Note: the PDK is modified. The flow below ran on ASAP7 with modified .lib files, in which the cells' delays, pin capacitances and power were randomly rescaled. The results are therefore not those of the original ASAP7. The other PDK files (.lef, .gds, wire RC) are unchanged.

--- src/rtl/uart_prog_loader_pkg.sv ---
// Shared definitions for the UART program loader: sync byte, FSM state
// encodings and the baud divisor helper.
package loader_pkg;

  localparam logic [7:0] LDR_SYNC = 8'hA5;

  // Frame-level loader states
  typedef enum logic [2:0] {IDLE, LEN, DATA, CSUM, DONE, ERR} ldr_state_t;

  // Byte receiver states
  typedef enum logic [1:0] {RX_IDLE, RX_START, RX_DATA, RX_STOP} rx_state_t;

  // Clocks per serial bit, truncated
  function automatic int DIV(input int clk_hz, input int baud);
    return clk_hz / baud;
  endfunction

endpackage

--- src/rtl/uart_prog_loader_if.sv ---
// BRAM port B write bus plus loader status, driven by the loader (master)
// and consumed by the BRAM / CPU glue (slave).
interface uart_prog_loader_if #(
  parameter int ADDR_W = 11
);
  logic [ADDR_W-1:0] ram_addr;
  logic [7:0]        ram_data;
  logic              ram_we;
  logic              cpu_hold;
  logic              load_done;
  logic              load_err;
  logic [8:0]        byte_cnt;

  modport master (
    output ram_addr, ram_data, ram_we, cpu_hold, load_done, load_err, byte_cnt
  );

  modport slave (
    input ram_addr, ram_data, ram_we, cpu_hold, load_done, load_err, byte_cnt
  );
endinterface

--- src/rtl/uart_prog_loader_rx.sv ---
// 8N1 UART byte receiver: 2-flop synchronizer, start-edge detect with
// mid-start glitch rejection, bit timer and LSB-first shift register.
module uart_rx_byte
  import loader_pkg::*;
#(
  parameter int CLK_HZ = 50_000_000,
  parameter int BAUD   = 115200
) (
  input  logic       clk,
  input  logic       rst_n,
  input  logic       rxd,
  output logic       byte_valid,
  output logic [7:0] data_byte,
  output logic       frame_ok
);

  localparam int DIVISOR = DIV(CLK_HZ, BAUD);
  localparam int CW      = $clog2(DIVISOR + 1);
  localparam logic [CW-1:0] HALF_LAST = CW'(DIVISOR / 2 - 1);
  localparam logic [CW-1:0] FULL_LAST = CW'(DIVISOR - 1);

  logic      r_sync1, r_sync2, r_prev;
  rx_state_t r_state, w_state_next;
  logic [CW-1:0] r_cnt, w_cnt_next;
  logic [2:0]    r_bit, w_bit_next;
  logic [7:0]    r_shift, w_shift_next;
  logic          r_valid, w_valid_next;
  logic [7:0]    r_byte, w_byte_next;
  logic          r_ok, w_ok_next;

  // Synchronize the asynchronous line; r_prev gives the falling-edge history
  always_ff @(posedge clk or negedge rst_n) begin
    if (!rst_n) begin
      r_sync1 <= 1'b1;
      r_sync2 <= 1'b1;
      r_prev  <= 1'b1;
    end else begin
      r_sync1 <= rxd;
      r_sync2 <= r_sync1;
      r_prev  <= r_sync2;
    end
  end

  // Receiver state and datapath registers
  always_ff @(posedge clk or negedge rst_n) begin
    if (!rst_n) begin
      r_state <= RX_IDLE;
      r_cnt   <= '0;
      r_bit   <= '0;
      r_shift <= '0;
      r_valid <= 1'b0;
      r_byte  <= '0;
      r_ok    <= 1'b0;
    end else begin
      r_state <= w_state_next;
      r_cnt   <= w_cnt_next;
      r_bit   <= w_bit_next;
      r_shift <= w_shift_next;
      r_valid <= w_valid_next;
      r_byte  <= w_byte_next;
      r_ok    <= w_ok_next;
    end
  end

  // Bit timing: half a bit to the start midpoint, then a full bit per sample
  always_comb begin
    w_state_next = r_state;
    w_cnt_next   = r_cnt + CW'(1);
    w_bit_next   = r_bit;
    w_shift_next = r_shift;
    w_valid_next = 1'b0;
    w_byte_next  = r_byte;
    w_ok_next    = r_ok;
    case (r_state)
      RX_IDLE: begin
        w_cnt_next = '0;
        if (r_prev && !r_sync2) w_state_next = RX_START;
      end
      RX_START: begin
        if (r_cnt == HALF_LAST) begin
          w_cnt_next = '0;
          w_bit_next = '0;
          // A line already back high at mid-start was only a glitch
          w_state_next = r_sync2 ? RX_IDLE : RX_DATA;
        end
      end
      RX_DATA: begin
        if (r_cnt == FULL_LAST) begin
          w_cnt_next   = '0;
          w_shift_next = {r_sync2, r_shift[7:1]};
          if (r_bit == 3'd7) w_state_next = RX_STOP;
          else               w_bit_next   = r_bit + 3'd1;
        end
      end
      RX_STOP: begin
        if (r_cnt == FULL_LAST) begin
          w_valid_next = 1'b1;
          w_byte_next  = r_shift;
          w_ok_next    = r_sync2;
          w_state_next = RX_IDLE;
        end
      end
      default: w_state_next = RX_IDLE;
    endcase
  end

  assign byte_valid = r_valid;
  assign data_byte  = r_byte;
  assign frame_ok   = r_ok;

endmodule

--- src/rtl/uart_prog_loader.sv ---
// UART program loader top: parses A5/len/data[/checksum] frames from the
// byte receiver and writes data bytes into program BRAM port B while
// holding the CPU. Optional feature macro: LOADER_CHECKSUM_EN (adds the
// trailing checksum byte and its comparison).
module uart_prog_loader
  import loader_pkg::*;
#(
  parameter int CLK_HZ = 50_000_000,
  parameter int BAUD   = 115200,
  parameter int ADDR_W = 11
) (
  input  logic                clk,
  input  logic                rst_n,
  input  logic                rxd,
  uart_prog_loader_if.master  bus
);

  logic       w_byte_valid, w_frame_ok;
  logic [7:0] w_rx_byte;

  uart_rx_byte #(.CLK_HZ(CLK_HZ), .BAUD(BAUD)) u_rx (
    .clk        (clk),
    .rst_n      (rst_n),
    .rxd        (rxd),
    .byte_valid (w_byte_valid),
    .data_byte  (w_rx_byte),
    .frame_ok   (w_frame_ok)
  );

  ldr_state_t        r_state, w_state_next;
  logic [ADDR_W-1:0] r_addr, w_addr_next;
  logic [7:0]        r_data, w_data_next;
  logic              r_we, w_we_next;
  logic [8:0]        r_len, w_len_next;
  logic [8:0]        r_cnt, w_cnt_next;
  logic              r_hold, w_hold_next;
  logic              r_done, w_done_next;
  logic              r_err, w_err_next;
`ifdef LOADER_CHECKSUM_EN
  logic [7:0]        r_sum, w_sum_next;
`endif

  logic w_sync_seen;
  assign w_sync_seen = w_byte_valid && w_frame_ok && (w_rx_byte == LDR_SYNC);

  // Frame state and all registered outputs
  always_ff @(posedge clk or negedge rst_n) begin
    if (!rst_n) begin
      r_state <= IDLE;
      r_addr  <= '0;
      r_data  <= '0;
      r_we    <= 1'b0;
      r_len   <= '0;
      r_cnt   <= '0;
      r_hold  <= 1'b0;
      r_done  <= 1'b0;
      r_err   <= 1'b0;
`ifdef LOADER_CHECKSUM_EN
      r_sum   <= '0;
`endif
    end else begin
      r_state <= w_state_next;
      r_addr  <= w_addr_next;
      r_data  <= w_data_next;
      r_we    <= w_we_next;
      r_len   <= w_len_next;
      r_cnt   <= w_cnt_next;
      r_hold  <= w_hold_next;
      r_done  <= w_done_next;
      r_err   <= w_err_next;
`ifdef LOADER_CHECKSUM_EN
      r_sum   <= w_sum_next;
`endif
    end
  end

  // Frame parser; the address advances the cycle after each write pulse
  always_comb begin
    w_state_next = r_state;
    w_addr_next  = r_we ? r_addr + ADDR_W'(1) : r_addr;
    w_data_next  = r_data;
    w_we_next    = 1'b0;
    w_len_next   = r_len;
    w_cnt_next   = r_cnt;
    w_hold_next  = r_hold;
    w_done_next  = r_done;
    w_err_next   = r_err;
`ifdef LOADER_CHECKSUM_EN
    w_sum_next   = r_sum;
`endif
    case (r_state)
      IDLE, DONE, ERR: begin
        if (w_sync_seen) begin
          w_state_next = LEN;
          w_hold_next  = 1'b1;
          w_done_next  = 1'b0;
          w_err_next   = 1'b0;
        end
      end
      LEN: begin
        if (w_byte_valid) begin
          if (!w_frame_ok) begin
            w_state_next = ERR;
            w_err_next   = 1'b1;
          end else begin
            w_len_next   = (w_rx_byte == 8'd0) ? 9'd256 : {1'b0, w_rx_byte};
            w_addr_next  = '0;
            w_cnt_next   = '0;
`ifdef LOADER_CHECKSUM_EN
            w_sum_next   = '0;
`endif
            w_state_next = DATA;
          end
        end
      end
      DATA: begin
        if (w_byte_valid) begin
          if (!w_frame_ok) begin
            w_state_next = ERR;
            w_err_next   = 1'b1;
          end else begin
            w_data_next = w_rx_byte;
            w_we_next   = 1'b1;
            w_cnt_next  = r_cnt + 9'd1;
`ifdef LOADER_CHECKSUM_EN
            w_sum_next  = r_sum + w_rx_byte;
            if (r_cnt + 9'd1 == r_len) w_state_next = CSUM;
`else
            if (r_cnt + 9'd1 == r_len) begin
              w_state_next = DONE;
              w_hold_next  = 1'b0;
              w_done_next  = 1'b1;
            end
`endif
          end
        end
      end
`ifdef LOADER_CHECKSUM_EN
      CSUM: begin
        if (w_byte_valid) begin
          if (w_frame_ok && (w_rx_byte == r_sum)) begin
            w_state_next = DONE;
            w_hold_next  = 1'b0;
            w_done_next  = 1'b1;
          end else begin
            w_state_next = ERR;
            w_err_next   = 1'b1;
          end
        end
      end
`endif
      default: w_state_next = IDLE;
    endcase
  end

  assign bus.ram_addr  = r_addr;
  assign bus.ram_data  = r_data;
  assign bus.ram_we    = r_we;
  assign bus.cpu_hold  = r_hold;
  assign bus.load_done = r_done;
  assign bus.load_err  = r_err;
  assign bus.byte_cnt  = r_cnt;

endmodule

--- src/flat_wrapper.sv ---
// flat-port wrapper written by rule: the top's interface ports become plain ports
module uart_prog_loader_flat import loader_pkg::*;
#(
  parameter int CLK_HZ = 50_000_000,
  parameter int BAUD   = 115200,
  parameter int ADDR_W = 11
)
  (clk, rst_n, rxd, bus_ram_addr, bus_ram_data, bus_ram_we, bus_cpu_hold, bus_load_done, bus_load_err, bus_byte_cnt);
  uart_prog_loader_if #(.ADDR_W(ADDR_W)) bus_i ();
  input  logic clk;
  input  logic rst_n;
  input  logic rxd;
  output wire logic [$bits(bus_i.ram_addr)-1:0] bus_ram_addr;
  output wire logic [$bits(bus_i.ram_data)-1:0] bus_ram_data;
  output wire logic [$bits(bus_i.ram_we)-1:0] bus_ram_we;
  output wire logic [$bits(bus_i.cpu_hold)-1:0] bus_cpu_hold;
  output wire logic [$bits(bus_i.load_done)-1:0] bus_load_done;
  output wire logic [$bits(bus_i.load_err)-1:0] bus_load_err;
  output wire logic [$bits(bus_i.byte_cnt)-1:0] bus_byte_cnt;
  assign bus_ram_addr = bus_i.ram_addr;
  assign bus_ram_data = bus_i.ram_data;
  assign bus_ram_we = bus_i.ram_we;
  assign bus_cpu_hold = bus_i.cpu_hold;
  assign bus_load_done = bus_i.load_done;
  assign bus_load_err = bus_i.load_err;
  assign bus_byte_cnt = bus_i.byte_cnt;
  uart_prog_loader #(.CLK_HZ(CLK_HZ), .BAUD(BAUD), .ADDR_W(ADDR_W)) u_core (.clk(clk), .rst_n(rst_n), .rxd(rxd), .bus(bus_i));
endmodule
--- config.mk ---
export PLATFORM = asap7
export DESIGN_NAME = uart_prog_loader_flat
export DESIGN_NICKNAME = d
export VERILOG_FILES = /design/src/rtl/uart_prog_loader_pkg.sv /design/src/rtl/uart_prog_loader_if.sv /design/src/rtl/uart_prog_loader_rx.sv /design/src/rtl/uart_prog_loader.sv /design/src/flat_wrapper.sv
export SDC_FILE = /design/constraint.sdc
export NUM_CORES = 1
export LEC_CHECK = 0
export BUFFER_PORTS_ARGS = -buffer_cell BUFx4_ASAP7_75t_R
export CORE_AREA = 1.2 1.2 11.9 12.1
export CORNER = WC
export CTS_CLUSTER_DIAMETER = 50
export DETAILED_ROUTE_END_ITERATION = 10
export DIE_AREA = 0 0 13.1 13.3
export PLACE_DENSITY = 0.81
export SETUP_SLACK_MARGIN = 30.0
export SLEW_MARGIN = 5
export SYNTH_ARGS = -nofsm -noshare
export SYNTH_HDL_FRONTEND = slang
export SYNTH_HIERARCHICAL = 1
export SYNTH_MINIMUM_KEEP_SIZE = 0
export SYNTH_SLANG_ARGS = --single-unit
export WC_NLDM_LIB_FILES = /design/modified/asap7sc7p5t_AO_RVT_SS_nldm_211120.lib /design/modified/asap7sc7p5t_INVBUF_RVT_SS_nldm_220122.lib /design/modified/asap7sc7p5t_OA_RVT_SS_nldm_211120.lib /design/modified/asap7sc7p5t_SIMPLE_RVT_SS_nldm_211120.lib /design/modified/asap7sc7p5t_SEQ_RVT_SS_nldm_220123.lib
--- constraint.sdc ---
# times in ps, capacitances in fF
create_clock -name clk -period 450 [get_ports clk]
set_input_delay 90 -clock clk [delete_from_list [all_inputs] [get_ports clk]]
set_output_delay 90 -clock clk [all_outputs]
set_load 3 [all_outputs]
--- asap7_excerpts/config.mk ---
# Some lines of asap7/config.mk
# A value set with ?= is a default, which the design's own settings replace.
export DONT_USE_CELLS          = *x1p*_ASAP7* *xp*_ASAP7*
export DONT_USE_CELLS          += SDF* ICG*
export MIN_ROUTING_LAYER       ?= M2
export MIN_CLK_ROUTING_LAYER   ?= M4
export MAX_ROUTING_LAYER       ?= M7
--- asap7_excerpts/tech.lef ---
# Some lines of asap7/lef/asap7_tech_1x_201209.lef
LAYER M2
  TYPE ROUTING ;
  DIRECTION HORIZONTAL ;
  WIDTH 0.018 ;
  PITCH 0.045 0.036 ;
END M2
LAYER M3
  TYPE ROUTING ;
  DIRECTION VERTICAL ;
  PITCH 0.036 ;
  WIDTH 0.018 ;
END M3
LAYER M4
  TYPE ROUTING ;
  DIRECTION HORIZONTAL ;
  PITCH 0.048 ;
  WIDTH 0.024 ;
END M4
LAYER M5
  TYPE ROUTING ;
  DIRECTION VERTICAL ;
  PITCH 0.048 ;
  WIDTH 0.024 ;
END M5
LAYER M6
  TYPE ROUTING ;
  DIRECTION HORIZONTAL ;
  PITCH 0.064 ;
  WIDTH 0.032 ;
END M6
LAYER M7
  TYPE ROUTING ;
  DIRECTION VERTICAL ;
  PITCH 0.064 ;
  WIDTH 0.032 ;
  TYPE ROUTING ;
  DIRECTION VERTICAL ;
END M7
# Some lines of asap7/lef/asap7sc7p5t_28_R_1x_220121a.lef
SITE asap7sc7p5t
  CLASS CORE ;
  SIZE 0.054 BY 0.270 ;
END asap7sc7p5t
--- asap7_excerpts/setRC.tcl ---
# Some lines of asap7/setRC.tcl
# kohm/um and fF/um, for estimates until the routed wires are extracted.
set_layer_rc -layer M2 -resistance 4.62311E-02 -capacitance 1.84542E-01
set_layer_rc -layer M3 -resistance 3.63251E-02 -capacitance 1.53955E-01
set_layer_rc -layer M4 -resistance 2.03083E-02 -capacitance 1.89434E-01
set_layer_rc -layer M5 -resistance 1.93005E-02 -capacitance 1.71593E-01
set_layer_rc -layer M6 -resistance 1.18619E-02 -capacitance 1.76146E-01
set_layer_rc -layer M7 -resistance 1.25311E-02 -capacitance 1.47030E-01
set_wire_rc -signal -resistance 3.23151E-02 -capacitance 1.73323E-01
set_wire_rc -clock -resistance 5.13971E-02 -capacitance 1.44549E-01
--- asap7_excerpts/modified/cells.lib ---
/* modified .lib (not the original values) */
/* An excerpt, not the whole library; the values are the modified ones that the flow read. Cells:
   for some kinds of gate, the type with the most total area after synthesis (run 1). Some cells of
   the worst setup path after layout (run 1) are included. Delay tables are given for some arcs of
   that path, cut to the rows and columns near its slews and loads. Of an arc's conditions, only
   those that set its delay on the path are kept. The other tables are samples, cut to their first
   index points. All files have the units and conditions of the first. Other cells, attributes and
   tables are omitted. */
/* /design/modified/asap7sc7p5t_AO_RVT_SS_nldm_211120.lib (modified) */
library (asap7sc7p5t_AO_RVT_SS_nldm_211120) {
  delay_model : table_lookup;
  capacitive_load_unit (1,ff);
  leakage_power_unit : "1pW";
  time_unit : "1ps";
  voltage_unit : "1V";
  input_threshold_pct_fall : 50;
  input_threshold_pct_rise : 50;
  nom_voltage : 0.63;
  output_threshold_pct_fall : 50;
  output_threshold_pct_rise : 50;
  slew_lower_threshold_pct_fall : 10;
  slew_lower_threshold_pct_rise : 10;
  slew_upper_threshold_pct_fall : 90;
  slew_upper_threshold_pct_rise : 90;
  lu_table_template (delay_template_7x7_x1) {
    variable_1 : input_net_transition;
    variable_2 : total_output_net_capacitance;
  }
  power_lut_template (power_template_7x7_x1) {
    variable_1 : input_transition_time;
    variable_2 : total_output_net_capacitance;
  }
  cell (AO21x1_ASAP7_75t_R) {
    area : 0.08748;
    leakage_power () {
      value : 1850.86;
    }
    pin (Y) {
      direction : output;
      function : "(A1 * A2) + (B)";
      max_capacitance : 46.08;
      internal_power () {
        related_pin : "B";
        when : "(!A1 * !A2)";
        rise_power (power_template_7x7_x1) {
          index_1 ("5, 10, 20");
          index_2 ("0.72, 1.44");
          values ( \
            "0.0701823, 0.0724846", \
            "0.0681493, 0.0705407", \
            "0.0644116, 0.0665275" \
          );
        }
      }
    }
    pin (A1) {
      direction : input;
      capacitance : 0.710018;
    }
    pin (A2) {
      direction : input;
      capacitance : 0.728988;
    }
    pin (B) {
      direction : input;
      capacitance : 0.730215;
    }
  }
  cell (AO221x1_ASAP7_75t_R) {
    area : 0.1458;
    pin (Y) {
      direction : output;
      function : "(A1 * A2) + (B1 * B2) + (C)";
      max_capacitance : 46.08;
      timing () {
        related_pin : "B1";
        timing_sense : positive_unate;
        timing_type : combinational;
        when : "(A1 * !A2 * B2 * !C)";
        cell_fall (delay_template_7x7_x1) {
          index_1 ("20, 40, 80");
          index_2 ("0.72, 1.44, 2.88");
          values ( \
            "47.4296, 53.2624, 62.8254", \
            "53.1562, 58.9864, 68.6442", \
            "62.9699, 68.9677, 78.7934" \
          );
        }
      }
    }
    pin (A1) {
      direction : input;
      capacitance : 0.603274;
    }
    pin (A2) {
      direction : input;
      capacitance : 0.558442;
    }
    pin (B1) {
      direction : input;
      capacitance : 0.667445;
    }
    pin (B2) {
      direction : input;
      capacitance : 0.622464;
    }
    pin (C) {
      direction : input;
      capacitance : 0.618095;
    }
  }
}
/* /design/modified/asap7sc7p5t_INVBUF_RVT_SS_nldm_220122.lib (modified) */
library (asap7sc7p5t_INVBUF_RVT_SS_nldm_211120) {
  lu_table_template (delay_template_7x7_x1) {
    variable_1 : input_net_transition;
    variable_2 : total_output_net_capacitance;
  }
  power_lut_template (power_template_7x7_x1) {
    variable_1 : input_transition_time;
    variable_2 : total_output_net_capacitance;
  }
  cell (BUFx2_ASAP7_75t_R) {
    area : 0.0729;
    leakage_power () {
      value : 1508.72;
    }
    pin (Y) {
      direction : output;
      function : "A";
      max_capacitance : 92.16;
    }
    pin (A) {
      direction : input;
      capacitance : 0.62806;
    }
  }
  cell (BUFx3_ASAP7_75t_R) {
    area : 0.08748;
    pin (Y) {
      direction : output;
      function : "A";
      max_capacitance : 92.16;
      timing () {
        related_pin : "A";
        timing_sense : positive_unate;
        timing_type : combinational;
        cell_rise (delay_template_7x7_x1) {
          index_1 ("20, 40, 80");
          index_2 ("1.44, 2.88, 5.76, 11.52");
          values ( \
            "23.6145, 26.8631, 32.6876, 43.6918", \
            "29.4483, 32.7343, 38.5326, 49.529", \
            "37.8888, 41.3104, 47.2619, 58.3424" \
          );
        }
      }
    }
    pin (A) {
      direction : input;
      capacitance : 0.728757;
    }
  }
  cell (INVx1_ASAP7_75t_R) {
    area : 0.04374;
    leakage_power () {
      value : 431.366;
    }
    pin (Y) {
      direction : output;
      function : "!A";
      max_capacitance : 46.08;
      timing () {
        related_pin : "A";
        timing_sense : negative_unate;
        timing_type : combinational;
        cell_fall (delay_template_7x7_x1) {
          index_1 ("10, 20, 40");
          index_2 ("0.72, 1.44");
          values ( \
            "8.93427, 11.9927", \
            "11.856, 15.3642", \
            "15.987, 20.9448" \
          );
        }
      }
      internal_power () {
        related_pin : "A";
        rise_power (power_template_7x7_x1) {
          index_1 ("5, 10");
          index_2 ("0.72, 1.44, 2.88");
          values ( \
            "0.106425, 0.108068, 0.109236", \
            "0.103383, 0.105725, 0.107101" \
          );
        }
      }
    }
    pin (A) {
      direction : input;
      capacitance : 0.746608;
    }
  }
}
/* /design/modified/asap7sc7p5t_OA_RVT_SS_nldm_211120.lib (modified) */
library (asap7sc7p5t_OA_RVT_SS_nldm_211120) {
  lu_table_template (delay_template_7x7_x1) {
    variable_1 : input_net_transition;
    variable_2 : total_output_net_capacitance;
  }
  cell (OA21x2_ASAP7_75t_R) {
    area : 0.10206;
    leakage_power () {
      value : 2121.33;
    }
    pin (Y) {
      direction : output;
      function : "(A1 * B) + (A2 * B)";
      max_capacitance : 92.16;
      timing () {
        related_pin : "A1";
        timing_sense : positive_unate;
        timing_type : combinational;
        cell_rise (delay_template_7x7_x1) {
          index_1 ("5, 10");
          index_2 ("1.44, 2.88, 5.76");
          values ( \
            "28.0835, 33.4795, 42.8977", \
            "29.5074, 34.9109, 44.3322" \
          );
        }
      }
    }
    pin (A1) {
      direction : input;
      capacitance : 0.784898;
    }
    pin (A2) {
      direction : input;
      capacitance : 0.830674;
    }
    pin (B) {
      direction : input;
      capacitance : 0.81336;
    }
  }
}
/* /design/modified/asap7sc7p5t_SIMPLE_RVT_SS_nldm_211120.lib (modified) */
library (asap7sc7p5t_SIMPLE_RVT_SS_nldm_211120) {
  lu_table_template (delay_template_7x7_x1) {
    variable_1 : input_net_transition;
    variable_2 : total_output_net_capacitance;
  }
  cell (AND4x1_ASAP7_75t_R) {
    area : 0.10206;
    leakage_power () {
      value : 982.214;
    }
    pin (Y) {
      direction : output;
      function : "(A * B * C * D)";
      max_capacitance : 46.08;
      timing () {
        related_pin : "A";
        timing_sense : positive_unate;
        timing_type : combinational;
        cell_rise (delay_template_7x7_x1) {
          index_1 ("5, 10, 20");
          index_2 ("0.72, 1.44");
          values ( \
            "26.6442, 31.0741", \
            "27.3504, 31.7645", \
            "28.9463, 33.3643" \
          );
        }
      }
    }
    pin (A) {
      direction : input;
      capacitance : 0.735571;
    }
    pin (B) {
      direction : input;
      capacitance : 0.679552;
    }
    pin (C) {
      direction : input;
      capacitance : 0.674721;
    }
    pin (D) {
      direction : input;
      capacitance : 0.70022;
    }
  }
  cell (NAND2x1_ASAP7_75t_R) {
    area : 0.08748;
    leakage_power () {
      value : 866.915;
    }
    pin (Y) {
      direction : output;
      function : "(!A) + (!B)";
      max_capacitance : 46.08;
      timing () {
        related_pin : "A";
        timing_sense : negative_unate;
        timing_type : combinational;
        cell_rise (delay_template_7x7_x1) {
          index_1 ("5, 10");
          index_2 ("0.72, 1.44, 2.88");
          values ( \
            "9.81253, 12.9239, 19.0157", \
            "10.8904, 14.0285, 20.1455" \
          );
        }
      }
    }
    pin (A) {
      direction : input;
      capacitance : 1.23012;
    }
    pin (B) {
      direction : input;
      capacitance : 1.22951;
    }
  }
  cell (NOR2x1_ASAP7_75t_R) {
    area : 0.08748;
    leakage_power () {
      value : 919.72;
    }
    pin (Y) {
      direction : output;
      function : "(!A * !B)";
      max_capacitance : 46.08;
      timing () {
        related_pin : "A";
        timing_sense : negative_unate;
        timing_type : combinational;
        cell_rise (delay_template_7x7_x1) {
          index_1 ("5, 10, 20");
          index_2 ("0.72, 1.44, 2.88");
          values ( \
            "11.7135, 15.6196, 23.3465", \
            "13.0845, 17.0196, 24.7782", \
            "15.4578, 19.4223, 27.2282" \
          );
        }
      }
    }
    pin (A) {
      direction : input;
      capacitance : 1.21286;
    }
    pin (B) {
      direction : input;
      capacitance : 1.23279;
    }
  }
  cell (OR4x1_ASAP7_75t_R) {
    area : 0.10206;
    leakage_power () {
      value : 970.973;
    }
    pin (Y) {
      direction : output;
      function : "(A) + (B) + (C) + (D)";
      max_capacitance : 46.08;
      timing () {
        related_pin : "D";
        timing_sense : positive_unate;
        timing_type : combinational;
        cell_rise (delay_template_7x7_x1) {
          index_1 ("5, 10, 20");
          index_2 ("0.72, 1.44, 2.88");
          values ( \
            "22.3247, 27.6912, 37.8439", \
            "24.327, 29.6515, 39.8466", \
            "28.1747, 33.4816, 43.6445" \
          );
        }
      }
    }
    pin (A) {
      direction : input;
      capacitance : 0.775583;
    }
    pin (B) {
      direction : input;
      capacitance : 0.713832;
    }
    pin (C) {
      direction : input;
      capacitance : 0.708194;
    }
    pin (D) {
      direction : input;
      capacitance : 0.734924;
    }
  }
  cell (OR5x1_ASAP7_75t_R) {
    area : 0.11664;
    pin (Y) {
      direction : output;
      function : "(A) + (B) + (C) + (D) + (E)";
      max_capacitance : 46.08;
      timing () {
        related_pin : "A";
        timing_sense : positive_unate;
        timing_type : combinational;
        cell_fall (delay_template_7x7_x1) {
          index_1 ("20, 40, 80");
          index_2 ("0.72, 1.44");
          values ( \
            "64.4585, 71.9658", \
            "68.9016, 76.3905", \
            "79.2295, 86.7417" \
          );
        }
      }
    }
    pin (A) {
      direction : input;
      capacitance : 0.676281;
    }
    pin (B) {
      direction : input;
      capacitance : 0.608635;
    }
    pin (C) {
      direction : input;
      capacitance : 0.606472;
    }
    pin (D) {
      direction : input;
      capacitance : 0.608264;
    }
    pin (E) {
      direction : input;
      capacitance : 0.660338;
    }
  }
  cell (TIEHIx1_ASAP7_75t_R) {
    area : 0.04374;
    leakage_power () {
      value : 0.835105;
    }
    pin (H) {
      direction : output;
      function : "1";
    }
  }
  cell (XNOR2x2_ASAP7_75t_R) {
    area : 0.16038;
    leakage_power () {
      value : 3476.76;
    }
    pin (Y) {
      direction : output;
      function : "(A * B) + (!A * !B)";
      max_capacitance : 92.16;
      timing () {
        related_pin : "A";
        timing_sense : positive_unate;
        timing_type : combinational;
        when : "B";
        cell_rise (delay_template_7x7_x1) {
          index_1 ("5, 10");
          index_2 ("1.44, 2.88, 5.76");
          values ( \
            "19.0133, 22.5222, 28.585", \
            "19.8023, 23.3125, 29.3759" \
          );
        }
      }
    }
    pin (A) {
      direction : input;
      capacitance : 1.32622;
    }
    pin (B) {
      direction : input;
      capacitance : 1.26242;
    }
  }
}
/* /design/modified/asap7sc7p5t_SEQ_RVT_SS_nldm_220123.lib (modified) */
library (asap7sc7p5t_SEQ_RVT_SS_nldm_220123) {
  lu_table_template (delay_template_7x7) {
    variable_1 : input_net_transition;
    variable_2 : total_output_net_capacitance;
  }
  power_lut_template (passive_power_template_7x1) {
    variable_1 : input_transition_time;
  }
  cell (DFFASRHQNx1_ASAP7_75t_R) {
    area : 0.37908;
    leakage_power () {
      value : 3523.86;
    }
    pin (QN) {
      direction : output;
      function : "IQN";
      max_capacitance : 46.08;
      timing () {
        related_pin : "CLK";
        timing_sense : non_unate;
        timing_type : rising_edge;
        cell_rise (delay_template_7x7) {
          index_1 ("10, 20, 40");
          index_2 ("1.44, 2.88");
          values ( \
            "85.3986, 98.8772", \
            "89.1247, 102.605", \
            "96.0466, 109.524" \
          );
        }
      }
    }
    pin (CLK) {
      direction : input;
      capacitance : 0.655313;
      internal_power () {
        when : "(!D * !RESETN * !SETN * !QN)";
        rise_power (passive_power_template_7x1) {
          index_1 ("5, 10, 20");
          values ( \
            "0.301421, 0.299188, 0.295653" \
          );
        }
      }
    }
    pin (D) {
      direction : input;
      capacitance : 0.796995;
    }
    pin (RESETN) {
      direction : input;
      capacitance : 1.06308;
    }
    pin (SETN) {
      direction : input;
      capacitance : 1.54988;
    }
    ff (IQN,IQNN) {
      clear : "!SETN";
      clocked_on : "CLK";
      next_state : "!D";
      preset : "!RESETN";
    }
  }
}
(results with the modified .lib)
# --- Word level (Yosys, flattened, before mapping) ---
# Index checks and enable logic that the tools add are counted.
totals:
  regBits: 79
  input_bits: 3
  output_inout_bits: 32
  wordCells: 122
classes:
  reduce_logical: 23
  muxes: 49
  eq_ne: 27
  n_addsub: 4
ops:
  columns: ["cell", "count"]
  rows:
  - ["2-to-1 mux 9 bit", 7]
  - ["2-to-1 mux 11 bit", 4]
  - ["2-to-1 mux 3 bit", 9]
  - ["one-hot mux 9 bit (3 select lines)", 1]
  - ["inequality test 2 bit (second input constant)", 11]
  - ["adder 9 x 1 -> 9 bit (second input constant)", 2]
  - ["one-hot mux 9 bit (2 select lines)", 1]
  - ["2-to-1 mux 1 bit", 15]
  - ["AND reduction 5 bit", 3]
  - ["2-to-1 mux 2 bit", 6]
  - ["AND reduction 4 bit", 3]
  - ["adder 11 x 1 -> 11 bit (second input constant)", 1]
  - ["equality test 3 bit (second input constant)", 3]
  - ["equality test 9 x 8 -> 1 bit (second input constant)", 1]
  - ["equality test 9 bit", 1]
  - ["equality test 9 bit (second input constant)", 1]
  - ["one-hot mux 3 bit (3 select lines)", 1]
  - ["equality test 8 bit (second input constant)", 1]
  - ["logical NOT 8 bit", 1]
  - ["one-hot mux 2 bit (4 select lines)", 1]
  - ["nonzero test 2 bit", 4]
  - ["inequality test 2 x 1 -> 1 bit (second input constant)", 3]
  - ["one-hot mux 1 bit (2 select lines)", 3]
  - ["one-hot mux 3 bit (2 select lines)", 1]
  - ["other kinds (14)", 19]

# --- Depth between registers and ports, before layout ---
# Gate-level depths: netlist (run 1).
logic_depth:
  word_depth: 6
  ltp_mapped: 9
  depth_no_buf: 7

# --- Cells and area by module ---
# The synthesis (run 1) kept the hierarchy.
modules_own_cells:
  columns: ["module", "n_inst", "seq_area_each_um2", "area_per_inst_um2", "cells_each"]
  rows:
  - ["uart_prog_loader", 1, 16.680, 35.488, 256]
  - ["uart_rx_byte", 1, 13.268, 26.288, 171]

# --- Worst setup path before layout (run 1) ---
# No wires, ideal clock.
synth_path:
  kind: "register to register"
  start: "reg u_core.r_cnt[2], in the netlist u_core/bus.byte_cnt[2]"
  end: "reg u_core.r_state[1]"
  arrival_ps: 509.1
  slack_ps: -73.1
  path_buffers: 1
  synth_period_minus_slack_ps: 523.1
  setup_ps: 14.0
  t_required_ps: 436.0
  stages_incl_launch_ff: 8
  path_cell_list: "DFFASRHQNx1 OR5x1 BUFx3 OR2x2 AO21x1 OA211x2 OR4x1 AO221x1"
synth_via:
  elab_chain_cells: 4
synth_lines:
  columns: ["element", "line", "text"]
  rows:
  - ["start: declaration", "uart_prog_loader.sv:35", "logic [8:0] r_cnt, w_cnt_next;"]
  - ["start signal: assignment", "uart_prog_loader.sv:67", "r_cnt <= w_cnt_next;"]
  - ["adder 9 x 1 -> 9 bit", "uart_prog_loader.sv:129", "if (r_cnt + 9'd1 == r_len) begin"]
  - ["equality test 9 bit", "uart_prog_loader.sv:129", null]
  - ["inequality test 3 x 2 -> 1 bit (no line)", null, null]
  - ["AND reduction 4 bit (no line)", null, null]
  - ["end signal: assignment", "uart_prog_loader.sv:62", "r_state <= w_state_next;"]
  - ["end: declaration", "uart_prog_loader.sv:30", "ldr_state_t r_state, w_state_next;"]
# No other way between the ends.
# A chain may end at the register's enable or synchronous reset.

# --- Final worst setup path (run 1) ---
layout_path:
  start: "reg u_core.r_cnt[0], in the netlist u_core/bus.byte_cnt[0]"
  end: "reg u_core.r_state[1]"
# Same word-level chain as after synthesis.

# --- The excerpt's cells in the synthesized netlist (run 1) ---
synth_cells_by_type:
  columns: ["cell", "count", "area_um2"]
  rows:
  - ["DFFASRHQNx1", 79, 29.947]
  - ["AO21x1", 33, 2.887]
  - ["INVx1", 65, 2.843]
  - ["AND4x1", 19, 1.939]
  - ["OA21x2", 19, 1.939]
  - ["XNOR2x2", 10, 1.604]
  - ["NAND2x1", 18, 1.575]
  - ["OR4x1", 15, 1.531]
  - ["NOR2x1", 15, 1.312]
  - ["BUFx2", 17, 1.239]
  - ["OR5x1", 7, 0.816]
  - ["BUFx3", 5, 0.437]
  - ["AO221x1", 1, 0.146]
  - ["TIEHIx1", 2, 0.087]
  - ["other types (18)", 122, 13.472]
  - ["total", 427, 61.775]

# --- Slew, load and delay along the final worst setup path (run 1) ---
# With extracted wires. A load is pins plus wire; the timer also models wire resistance, so a delay can differ from the table's value at that load.
layout_path_start:
  kind: "register to register"
  launch_clk_at_ps: 83.8
layout_arcs:
  columns: ["cell", "pins", "edges", "input_wire_delay_ps", "input_transition_ps", "load_cap_fF", "cell_delay_ps", "out_arrival_ps"]
  rows:
  - ["DFFASRHQNx1", "CLK -> QN", "rise -> rise", 0.0, 37.4, 1.62, 96.8, 180.6]
  - ["BUFx3", "A -> Y", "rise -> rise", 0.1, 44.2, 5.99, 39.6, 220.3]
  - ["BUFx3", "A -> Y", "rise -> rise", 0.2, 31.0, 1.57, 27.1, 247.7]
  - ["OR4x1", "D -> Y", "rise -> rise", 0.1, 12.6, 0.93, 26.8, 274.6]
  - ["INVx1", "A -> Y", "rise -> fall", 0.1, 21.1, 0.79, 12.4, 287.1]
  - ["OR4x1", "C -> Y", "fall -> fall", 0.1, 12.1, 1.15, 64.6, 351.7]
  - ["OR5x1", "A -> Y", "fall -> fall", 0.2, 28.4, 0.81, 67.3, 419.1]
  - ["OR4x1", "B -> Y", "fall -> fall", 0.1, 28.2, 4.65, 89.3, 508.5]
  - ["AO221x1", "B1 -> Y", "fall -> fall", 0.9, 68.6, 0.88, 61.4, 570.8]
layout_path_end:
  arrival_ps: 570.8
  t_required_ps: 527.1
  slack_ps: -43.8

(results with the modified .lib)
==> results.md, run 1 <==
- Status: finished, violations left
- Violated checks: setup timing
- Cell with the most instances after synthesis: DFFASRHQNx1
- DIE HEIGHT: 13.3 um
- GPL Wtd Cong: 0.559
- Final WS setup: -43.8 ps
- Largest net degree at the start of global routing: 37
- CTS Buf Count: 9
- Fin crit share: 110%
- M2 wire length: 404 um
- Ratio of cells with drive above 1 in the final layout: 34.2%
- Leakage dissipation: 866 nW
- Remaining antenna violation count: 0
- Least-Margin Pin Slew: 184 ps
- Normalized max-slew margin: 42.4%
- Residual DRC: 0
- Commonest cells in the netlist: DFFASRHQNx1 (79), INVx1 (65), AO21x1 (33), AOI21x1 (22), AND3x1 (20)
- Post-synth ARST share: 100%
- IO Count: 35
- PortBufs: 34
- Max-cap violations: 0
- Root Buffer: BUFx4
- Post-Syn Instances: 427
- Ys Warns: 34
- Worst hold margin: 9.80 ps
- Via count: 4594
- Crit-path slowest cell: DFFASRHQNx1
- Clk sinks: 79
- P&R area growth vs syn: 24.6%
- Initial Util: 55.1%
- Core Rows: 39
- M3 WL: 612 um
- DRT iter0 DRCs: 154
- Nets: 613
- Worst vdd ir: 2.17 mV
- DR WL/cell: 1.67 um
- Worst path max stage delay: 97 ps
- CP delay by family, top: simple AND/OR/NAND/NOR gates
- Synth Register Bits: 79
- Most common flop cell mapped by yosys: DFFASRHQNx1
- Critical Path Most Common Cell: OR4x1
- CP Data Required Time: 527 ps
- PwrDens: 4940 nW/um^2
- Fin. max-slew vios: 0
- CTS clk-pin slew, worst paths: 37 ps
- Unrepaired setup endpoints after global routing: yes
- CP arrival: 571 ps
- Maximum clock path buffer count: 2
- Total track usage: 8.20%
- Worst-path maximum fanout: 6
- Hold/Removal Path Class: input port to flip-flop
- Synth Cell Area: 61.8 um^2
- Die area: 174 um^2
- Die Width: 13.1 um
- Post-synthesis sequential area ratio: 48.5%
- Clock latency at the later pin of the worst-skew pair: 84 ps
- Syn avg cell area: 0.145 um^2
- H-tree lvl count: 3
- Core Area: 112 um^2
- Overflow left after global routing: 0
- N_diodes: 0
- Synth top area share: 48.5%
- DP Wirelength: 851 um
- Vias/cell: 6.66
- Fmax: 2030 MHz
- M4 wire len: 111 um
- Drt pass-1 iters: 4
- DP Worst Slack: -48.1 ps
- Setup crit start kind: flip-flop
- Post-layout min period: 494 ps
- Bufs and invs on worst path: 3
- Largest area contributor in the netlist: DFFASRHQNx1
- CP cell instances: BUFx3 > BUFx3 > OR4x1 > INVx1 > OR4x1 > OR5x1 > OR4x1 > AO221x1
- Crit path capture type: flip-flop
- Global-route wire length before repair: 1900 um
- CTS hold repair buffers: 0
- CTS tree: built
- Final setup violation count: 4
- Vias in the first global route: 4249
- Wirelength, routed: 1150 um
- Largest cells by area after synthesis: DFFASRHQNx1 (48%), AO21x1 (4.7%), INVx1 (4.6%)
- WS Path Type: flip-flop to flip-flop
- Final Hold Vio Count: 0
- Clk_skew: 6.47 ps
- Synth unique cells: 32
==> final timing paths <==
kind,startpoint,end,slack (ps),depth (start not counted)
worst max-delay path,u_core/bus.byte_cnt[0]$_DFFE_PN0P_,u_core/r_state[1]$_DFFE_PN0P_,-44,8
worst min-delay path,rxd,u_core/u_rx/r_sync1$_DFF_PN1_,10,1
worst max register to register,u_core/bus.byte_cnt[0]$_DFFE_PN0P_,u_core/r_state[1]$_DFFE_PN0P_,-44,8
worst min register to register,u_core/u_rx/r_sync1$_DFF_PN1_,u_core/u_rx/r_sync2$_DFF_PN1_,70,1
max in group asynchronous,rst_n,u_core/u_rx/r_shift[0]$_DFFE_PN0P_,280,2
min in group asynchronous,rst_n,u_core/bus.ram_addr[4]$_DFF_PN0_,26,1
==> report_power, final <==
group          switching (mW)  total, mW  internal (mW)
logic                  0.0442     0.0903         0.0453
registers             0.00786      0.163          0.155
clock network          0.0682      0.127         0.0586
==> flip-flops by register name, indices dropped and copies added, names as in the netlist <==
name	count
u_core/bus.ram_addr	11
u_core/bus.byte_cnt	9
u_core/r_len	9
u_core/u_rx/r_cnt	9
u_core/bus.ram_data	8
u_core/u_rx/data_byte	8
u_core/u_rx/r_shift	8
u_core/r_state	3
u_core/u_rx/r_bit	3
u_core/u_rx/r_state	2
u_core/bus.cpu_hold	1
u_core/bus.load_done	1
u_core/bus.load_err	1
u_core/bus.ram_we	1
u_core/u_rx/byte_valid	1
u_core/u_rx/frame_ok	1
u_core/u_rx/r_prev	1
u_core/u_rx/r_sync1	1
u_core/u_rx/r_sync2	1
==> per-layer routing <==
metal	vias to the layer above	GRT usage (%)	share of wire, %
M7	-	0	0
M6	0	0	0
M5	0	2.50	2.2
M4	33	1.93	9.6
M3	331	17.6	53
M2	2490	18.0	35
M1	1740	-	-
==> kinds of logic after synthesis <==
logic type / after synthesis / share of synthesized area, %
xor+xnor: 18 / 4.67
buf+inv: 92 / 8.35
other cells: 2 / 0.142
simple gates: 135 / 20.8
compound gates: 101 / 17.5
flops: 79 / 48.5
==> metrics by stage <==
step / utilization [%] / cells / cell area, um^2 / total power [mW] / setup TNS (ps)
after floorplan: - / 504 / 65.2 / 0.240 / -312
after detailed placement: 65.7 / 655 / 73.6 / 0.254 / -162
after global placement: 65.7 / 655 / 73.6 / 0.253 / -126
after CTS: 67.9 / 681 / 76.1 / 0.378 / -127
after global routing: 68.7 / 690 / 77.0 / 0.390 / -185
final: 68.7 / 690 / 77.0 / 0.380 / -152
==> timing repair <==
action | CTS | global route
pin swaps | 12 | 12
setup buffers | 13 | 9
gates resized for setup | 11 | 10
gates cloned | 0 | 0
hold endpoints to repair | 0 | 0
endpoints found under the setup margin | 18 | 34
==> cell usage in the layout, fill, tap and decap left out, drive strengths merged <==
master       n
XNOR2       10
AO221        1
AND4        19
NOR2        15
NOR3         2
OA21        19
OA211        9
INV         68
OR3         13
OAI21        9
AOI22        1
BUF        132
NAND3        1
OA33         2
OA31         1
AO32         2
AND3        20
NAND2       18
DFFASRHQN   79
AND5         5
OR2          9
OR4         15
OAI22        2
TIEHI       79
OR5          7
AND2        11
AO21        33
XOR2         8
AOI21       22
==> layout make-up <==
type	instances	area, um^2
clock buffers	11	1.17
flip-flops and latches	79	29.9
fillers	528	35.0
clock inverters	2	0.146
tie cells	79	3.46
inverters	66	2.95
well taps	78	2.27
repair buffers	121	10.4
multi-input cells	254	26.6
Note: power is estimated with default switching activity, not from simulation.
==> run 2, diff against run 1 <==
CELL_PAD_IN_SITES_DETAIL_PLACEMENT = 1   (was default)
CELL_PAD_IN_SITES_GLOBAL_PLACEMENT = 1   (was default)
CORE_AREA = 1.2 1.2 13.2 13.4   (was 1.2 1.2 11.9 12.1)
DIE_AREA = 0 0 14.4 14.6   (was 0 0 13.1 13.3)
PLACE_DENSITY = 0.79   (was 0.81)
(results with the modified .lib)
==> run 2 against run 1 <==
Effect of this change:
- design area is 1.8% higher
- clock-buffer cell count grew 2
- the run still ends with setup timing unresolved
- setup slack got worse by 15 ps
- wire length up 12%
- worst hold slack better by 14 ps
- clock skew is 0.68 ps higher
- largest power group unchanged
- critical endpoint unchanged
- via count shrank 0.59%
- non-clock buffer count is 6 higher
- combinational power is 3.2% lower
- first-iteration DRC count up 2.6%
- clock power is 19% higher
==> results.md, run 2 (synthesized netlist as in run 1, its figures left out) <==
- Status: finished, violations left
- Violated checks: setup timing
- Residual DRC: 0
- Final setup violation count: 5
- Top Layer Used: M5
- IO Count: 35
- P&R area growth vs syn: 26.9%
- DR WL/cell: 1.83 um
- Max FFs per register: 11
- Via count: 4567
- Total track usage: 7.59%
- CP Data Required Time: 530 ps
- Worst r2r src: u_core/bus.byte_cnt[1]$_DFFE_PN0P_
- Global-route wire length before repair: 2110 um
- Worst vdd ir: 2.03 mV
- M3 WL: 674 um
- Setup slack, reg-to-reg: -59 ps
- Clk_skew: 7.15 ps
- CTS tree: built
- Final WS setup: -58.9 ps
- M4 wire len: 77 um
- Least-Margin Pin Slew: 182 ps
- CTS clk-pin slew, worst paths: 42 ps
- Vias/cell: 6.44
- DP Wirelength: 920 um
- Max-cap violations: 0
- Wirelength, routed: 1300 um
- FF-to-FF End: u_core/r_state[1]$_DFFE_PN0P_
- Reg2reg path depth: 8
- Leakage dissipation: 891 nW
- Remaining antenna violation count: 0
- PwrDens: 5130 nW/um^2
- Initial Util: 43.6%
- Crit path capture type: flip-flop
- Normalized max-slew margin: 43.2%
- Hold/Removal Path Class: input port to async pin
- Unrepaired setup endpoints after global routing: yes
- N_diodes: 0
- Fin crit share: 113%
- Worst-path maximum fanout: 6
- WS Path Type: flip-flop to flip-flop
- DIE HEIGHT: 14.6 um
- Clk sinks: 79
- Fillers: 995
- Die Width: 14.4 um
- PortBufs: 34
- H-tree lvl count: 3
- Core Area: 142 um^2
- Die area: 210 um^2
- Fin. max-slew vios: 0
- Nets: 619
- Worst hold margin: 23.6 ps
- Root Buffer: BUFx4
- Maximum clock path buffer count: 2
- Commonest cells after routing, fill and taps aside: DFFASRHQNx1 (79), TIEHIx1 (79), BUFx2 (71), INVx1 (63), BUFx4 (42)
- Core Rows: 44
- DRT iter0 DRCs: 158
- CP arrival: 589 ps
- Overflow left after global routing: 0
- Largest net degree at the start of global routing: 64
- Post-layout min period: 509 ps
- Clock latency at the later pin of the worst-skew pair: 88 ps
- Ratio of cells with drive above 1 in the final layout: 34.9%
- Drt pass-1 iters: 4
- Fmax: 1970 MHz
- M2 wire length: 504 um
- Setup crit start kind: flip-flop
- GPL Wtd Cong: 0.532
- CTS Buf Count: 9
- Overall power: 0.402 mW
- Vias in the first global route: 4390
- Final Hold Vio Count: 0
==> run 2: layout make-up <==
| class | instances | area, um^2 | share of cell area, % |
|---|---|---|---|
| Multi-Input combinational cell | 254 | 26.6 | 33.9 |
| Tie cell | 79 | 3.46 | 4.41 |
| Clock inverter | 3 | 0.219 | 0.279 |
| Clock buffer | 13 | 1.50 | 1.92 |
| Sequential cell | 79 | 29.9 | 38.2 |
| Inverter | 66 | 2.96 | 3.78 |
| Tap cell | 88 | 2.57 | 3.27 |
| Timing Repair Buffer | 127 | 11.1 | 14.2 |
==> run 2: power by group <==
| part | switching (mW) | internal (mW) |
|---|---|---|
| Combinational | 0.0431 | 0.0436 |
| Clock | 0.0754 | 0.0759 |
| Sequential | 0.00865 | 0.155 |
==> run 2: worst max-delay path, stage by stage, from the launching register on <==
cell and delay [ps]:
DFFASRHQNx1 107, BUFx6f 36, BUFx6f 22, OR4x1 26
INVx1 15, OR4x1 65, OR5x1 74, OR4x1 92
AO221x1 62
==> run 2: worst max path at each step <==
stage	start	end	slack, ps
floorplan	u_core/bus.byte_cnt[2]$_DFFE_PN0P_	u_core/r_state[1]$_DFFE_PN0P_	-69
finish	u_core/bus.byte_cnt[1]$_DFFE_PN0P_	u_core/r_state[1]$_DFFE_PN0P_	-59
detailed placement	u_core/bus.byte_cnt[2]$_DFFE_PN0P_	u_core/r_state[1]$_DFFE_PN0P_	-67
global route	u_core/bus.byte_cnt[1]$_DFFE_PN0P_	u_core/r_state[1]$_DFFE_PN0P_	-69
global placement	u_core/bus.byte_cnt[2]$_DFFE_PN0P_	u_core/r_state[1]$_DFFE_PN0P_	-56
CTS	u_core/bus.byte_cnt[0]$_DFFE_PN0P_	u_core/r_state[1]$_DFFE_PN0P_	-55
==> run 2: per-layer routing <==
layer,GRT usage (%),vias to the layer above
M4,1.53,45
M7,0,-
M2,17.0,2570
M6,0,0
M5,2.25,0
M1,-,1755
M3,16.0,197
==> run 2: through the flow <==
stage | worst slack [ps] | utilization, % | instance area, um^2 | cells | setup TNS, ps
global route | -69.4 | 55.3 | 78.4 | 709 | -283
finish | -58.9 | 55.3 | 78.4 | 709 | -212
floorplan | -69.0 | - | 65.2 | 504 | -312
CTS | -55.2 | 54.4 | 77.1 | 697 | -217
detailed placement | -66.7 | 52.1 | 73.9 | 664 | -271
global placement | -56.1 | 52.1 | 73.9 | 664 | -218
==> run 2: repair_timing <==
action | in CTS | in global routing
hold buffers | 0 | 2
gates resized for setup | 10 | 15
pin swaps | 13 | 12
setup endpoints to repair | 18 | 24
setup buffers | 17 | 11
endpoints found under the hold margin | 0 | 4
==> run 3, diff against run 2 <==
CORE_AREA = 1.2 1.2 14.3 14.5   (was 1.2 1.2 13.2 13.4)
DIE_AREA = 0 0 15.5 15.7   (was 0 0 14.4 14.6)
PLACE_DENSITY = 0.69   (was 0.79)
(results with the modified .lib)
==> run 3 against run 2 <==
Effect of this change:
- the flow still finishes with violations (setup timing)
- die area grew 16%
- combinational power decreased by 0.6%
- fmax rose by 2.6%
- critical path depth is the same
- total power fell by 0.73%
- flip-flop and latch count is the same
- first-iteration DRC count fell by 16%
- sequential power about the same
- cell count fell by 0.14%
- utilization decreased by 9.2 points
- critical endpoint unchanged
- highest routed layer unchanged
==> results.md, run 3 (synthesized netlist as in run 1, its figures left out) <==
- CP Data Required Time: 528 ps
- Global-route wire length before repair: 2090 um
- Least-Margin Pin Slew: 171 ps
- Post-route cell area: 77.7 um^2
- Gate power share: 21.8%
- Core Area: 169 um^2
- Fin. max-slew vios: 0
- Total track usage: 6.52%
- CP cell instances: BUFx3 > BUFx3 > OR4x1 > INVx1 > OR4x1 > OR5x1 > OR4x1 > AO221x1
- Post-layout min period: 496 ps
- Final setup violation count: 4
- Via count: 4512
- Hold/Removal Path Class: input port to async pin
- H-tree lvl count: 3
- N_diodes: 0
- Residual DRC: 0
- Final WS setup: -46.0 ps
- Die area: 243 um^2
- Placed inst area: 74.2 um^2
- Non-Filler Instances: 708
- P&R area growth vs syn: 25.8%
- Core Rows: 48
- Root Buffer: BUFx4
- Wirelength, routed: 1230 um
- Final Hold Vio Count: 0
- DR WL/cell: 1.74 um
- Clock latency at the later pin of the worst-skew pair: 86 ps
- Drt pass-1 iters: 4
- Net Switching: 0.120 mW
- Remaining antenna violation count: 0
- Normalized max-slew margin: 46.5%
- Worst path max stage delay: 97 ps
- GPL Wtd Cong: 0.544
- WS Path Type: flip-flop to flip-flop
- IO Count: 35
- Overflow left after global routing: 0
- Fin crit share: 110%
- Ratio of cells with drive above 1 in the final layout: 34.2%
- Internal: 0.279 mW
- Crit-path slowest cell: DFFASRHQNx1
- CTS tree: built
- Initial Util: 36.6%
- DIE HEIGHT: 15.7 um
- Seq pwr share: 40.8%
- CTS Buf Count: 9
- Violated checks: setup timing
- Crit path capture type: flip-flop
- Critical Path Most Common Cell: OR4x1
- PortBufs: 34
- CP arrival: 574 ps
- Max-cap violations: 0
- Maximum clock path buffer count: 2
- Die Width: 15.5 um
- Sw Share: 30.0%
- CTS clk-pin slew, worst paths: 38 ps
- DP Wirelength: 927 um
- DRT iter0 DRCs: 132
- Clock network fraction of total power: 37.4%
- Nets: 611
- Bufs and invs on worst path: 3
- Max FFs per register: 11
- Worst vdd ir: 2.21 mV
- Fmax: 2020 MHz
- Vias in the first global route: 4363
- Setup crit start kind: flip-flop
- Clk_skew: 6.67 ps
- Inst Count DP: 673
- PwrDens: 5140 nW/um^2
- Clk sinks: 79
- Unrepaired setup endpoints after global routing: yes
- Commonest cells after routing, fill and taps aside: DFFASRHQNx1 (79), TIEHIx1 (79), BUFx2 (62), INVx1 (62), BUFx4 (45)
- Worst-path maximum fanout: 7
- Leakage dissipation: 873 nW
- Post-Route Utilization: 46.1%
- Largest net degree at the start of global routing: 34
- CP delay by family, top: simple AND/OR/NAND/NOR gates
- Setup TNS: -159 ps
- Worst hold margin: 22.4 ps
- Fillers: 1100
- Overall power: 0.399 mW
- DP Worst Slack: -56.4 ps
- Status: finished, violations left
- Vias/cell: 6.37
## run 3: cell count changes in the layout (fill, tap and decap cells not counted)
cell	before	now
BUFx6f	11	7
BUFx10	1	0
BUFx5	0	1
INVx1	63	62
BUFx2	71	62
INVx2	2	3
BUFx4	42	45
INVx3	3	0
BUFx4f	2	1
BUFx3	13	18
## run 3: power by group through the flow
stage	sequential (mW)	clock, mW	combinational [mW]
2_1_floorplan	0.170	0	0.0697
3_3_place_gp	0.167	0	0.0842
3_5_place_dp	0.168	0	0.0853
4_1_cts	0.163	0.152	0.0861
5_1_grt	0.164	0.158	0.0914
6_report	0.163	0.149	0.0869
## run 3: worst paths after layout
path | from | end | slack (ps) | cells past startpoint
max | u_core/bus.byte_cnt[1]$_DFFE_PN0P_ | u_core/r_state[1]$_DFFE_PN0P_ | -46 | 8
min | rst_n | u_core/u_rx/r_cnt[3]$_DFF_PN0_ | 22 | 1
max reg2reg | u_core/bus.byte_cnt[1]$_DFFE_PN0P_ | u_core/r_state[1]$_DFFE_PN0P_ | -46 | 8
min reg2reg | u_core/u_rx/r_sync1$_DFF_PN1_ | u_core/u_rx/r_sync2$_DFF_PN1_ | 68 | 1
max in group asynchronous | rst_n | u_core/bus.byte_cnt[4]$_DFFE_PN0P_ | 284 | 2
min in group clk | rxd | u_core/u_rx/r_sync1$_DFF_PN1_ | 29 | 2
## run 3: final cells by class
class / instances / area (um^2) / share of cell area [%]
tie cells: 79 / 3.46 / 4.45
clock buffers: 15 / 1.66 / 2.14
multi-input cells: 254 / 26.6 / 34.2
repair buffers: 119 / 10.3 / 13.2
well taps: 96 / 2.80 / 3.60
flip-flops and latches: 79 / 29.9 / 38.5
inverters: 66 / 2.97 / 3.83
## run 3: layer usage
layer	track usage [%]	vias to the layer above	wire length [um]
M2	14.3	2568	495
M7	0	-	0
M3	13.6	172	643
M4	1.49	34	60
M6	0	0	0
M5	2.29	0	32
M1	-	1738	-
## run 3: repair_timing
item / 4_1_cts / 5_1_grt
setup endpoints to repair: 14 / 23
hold buffers: 0 / 1
pin swaps: 14 / 8
hold endpoints to repair: 0 / 1
setup buffers: 18 / 1
resized for setup: 12 / 9
## run 3: worst register-to-register path, delay by kind of cell (launching register included)
family | cells | stage delay [ps]
AOI/OAI and AO/OA | 1 | 63
buffers and inverters | 3 | 83
DFF | 1 | 97
and+or+nand+nor | 4 | 247
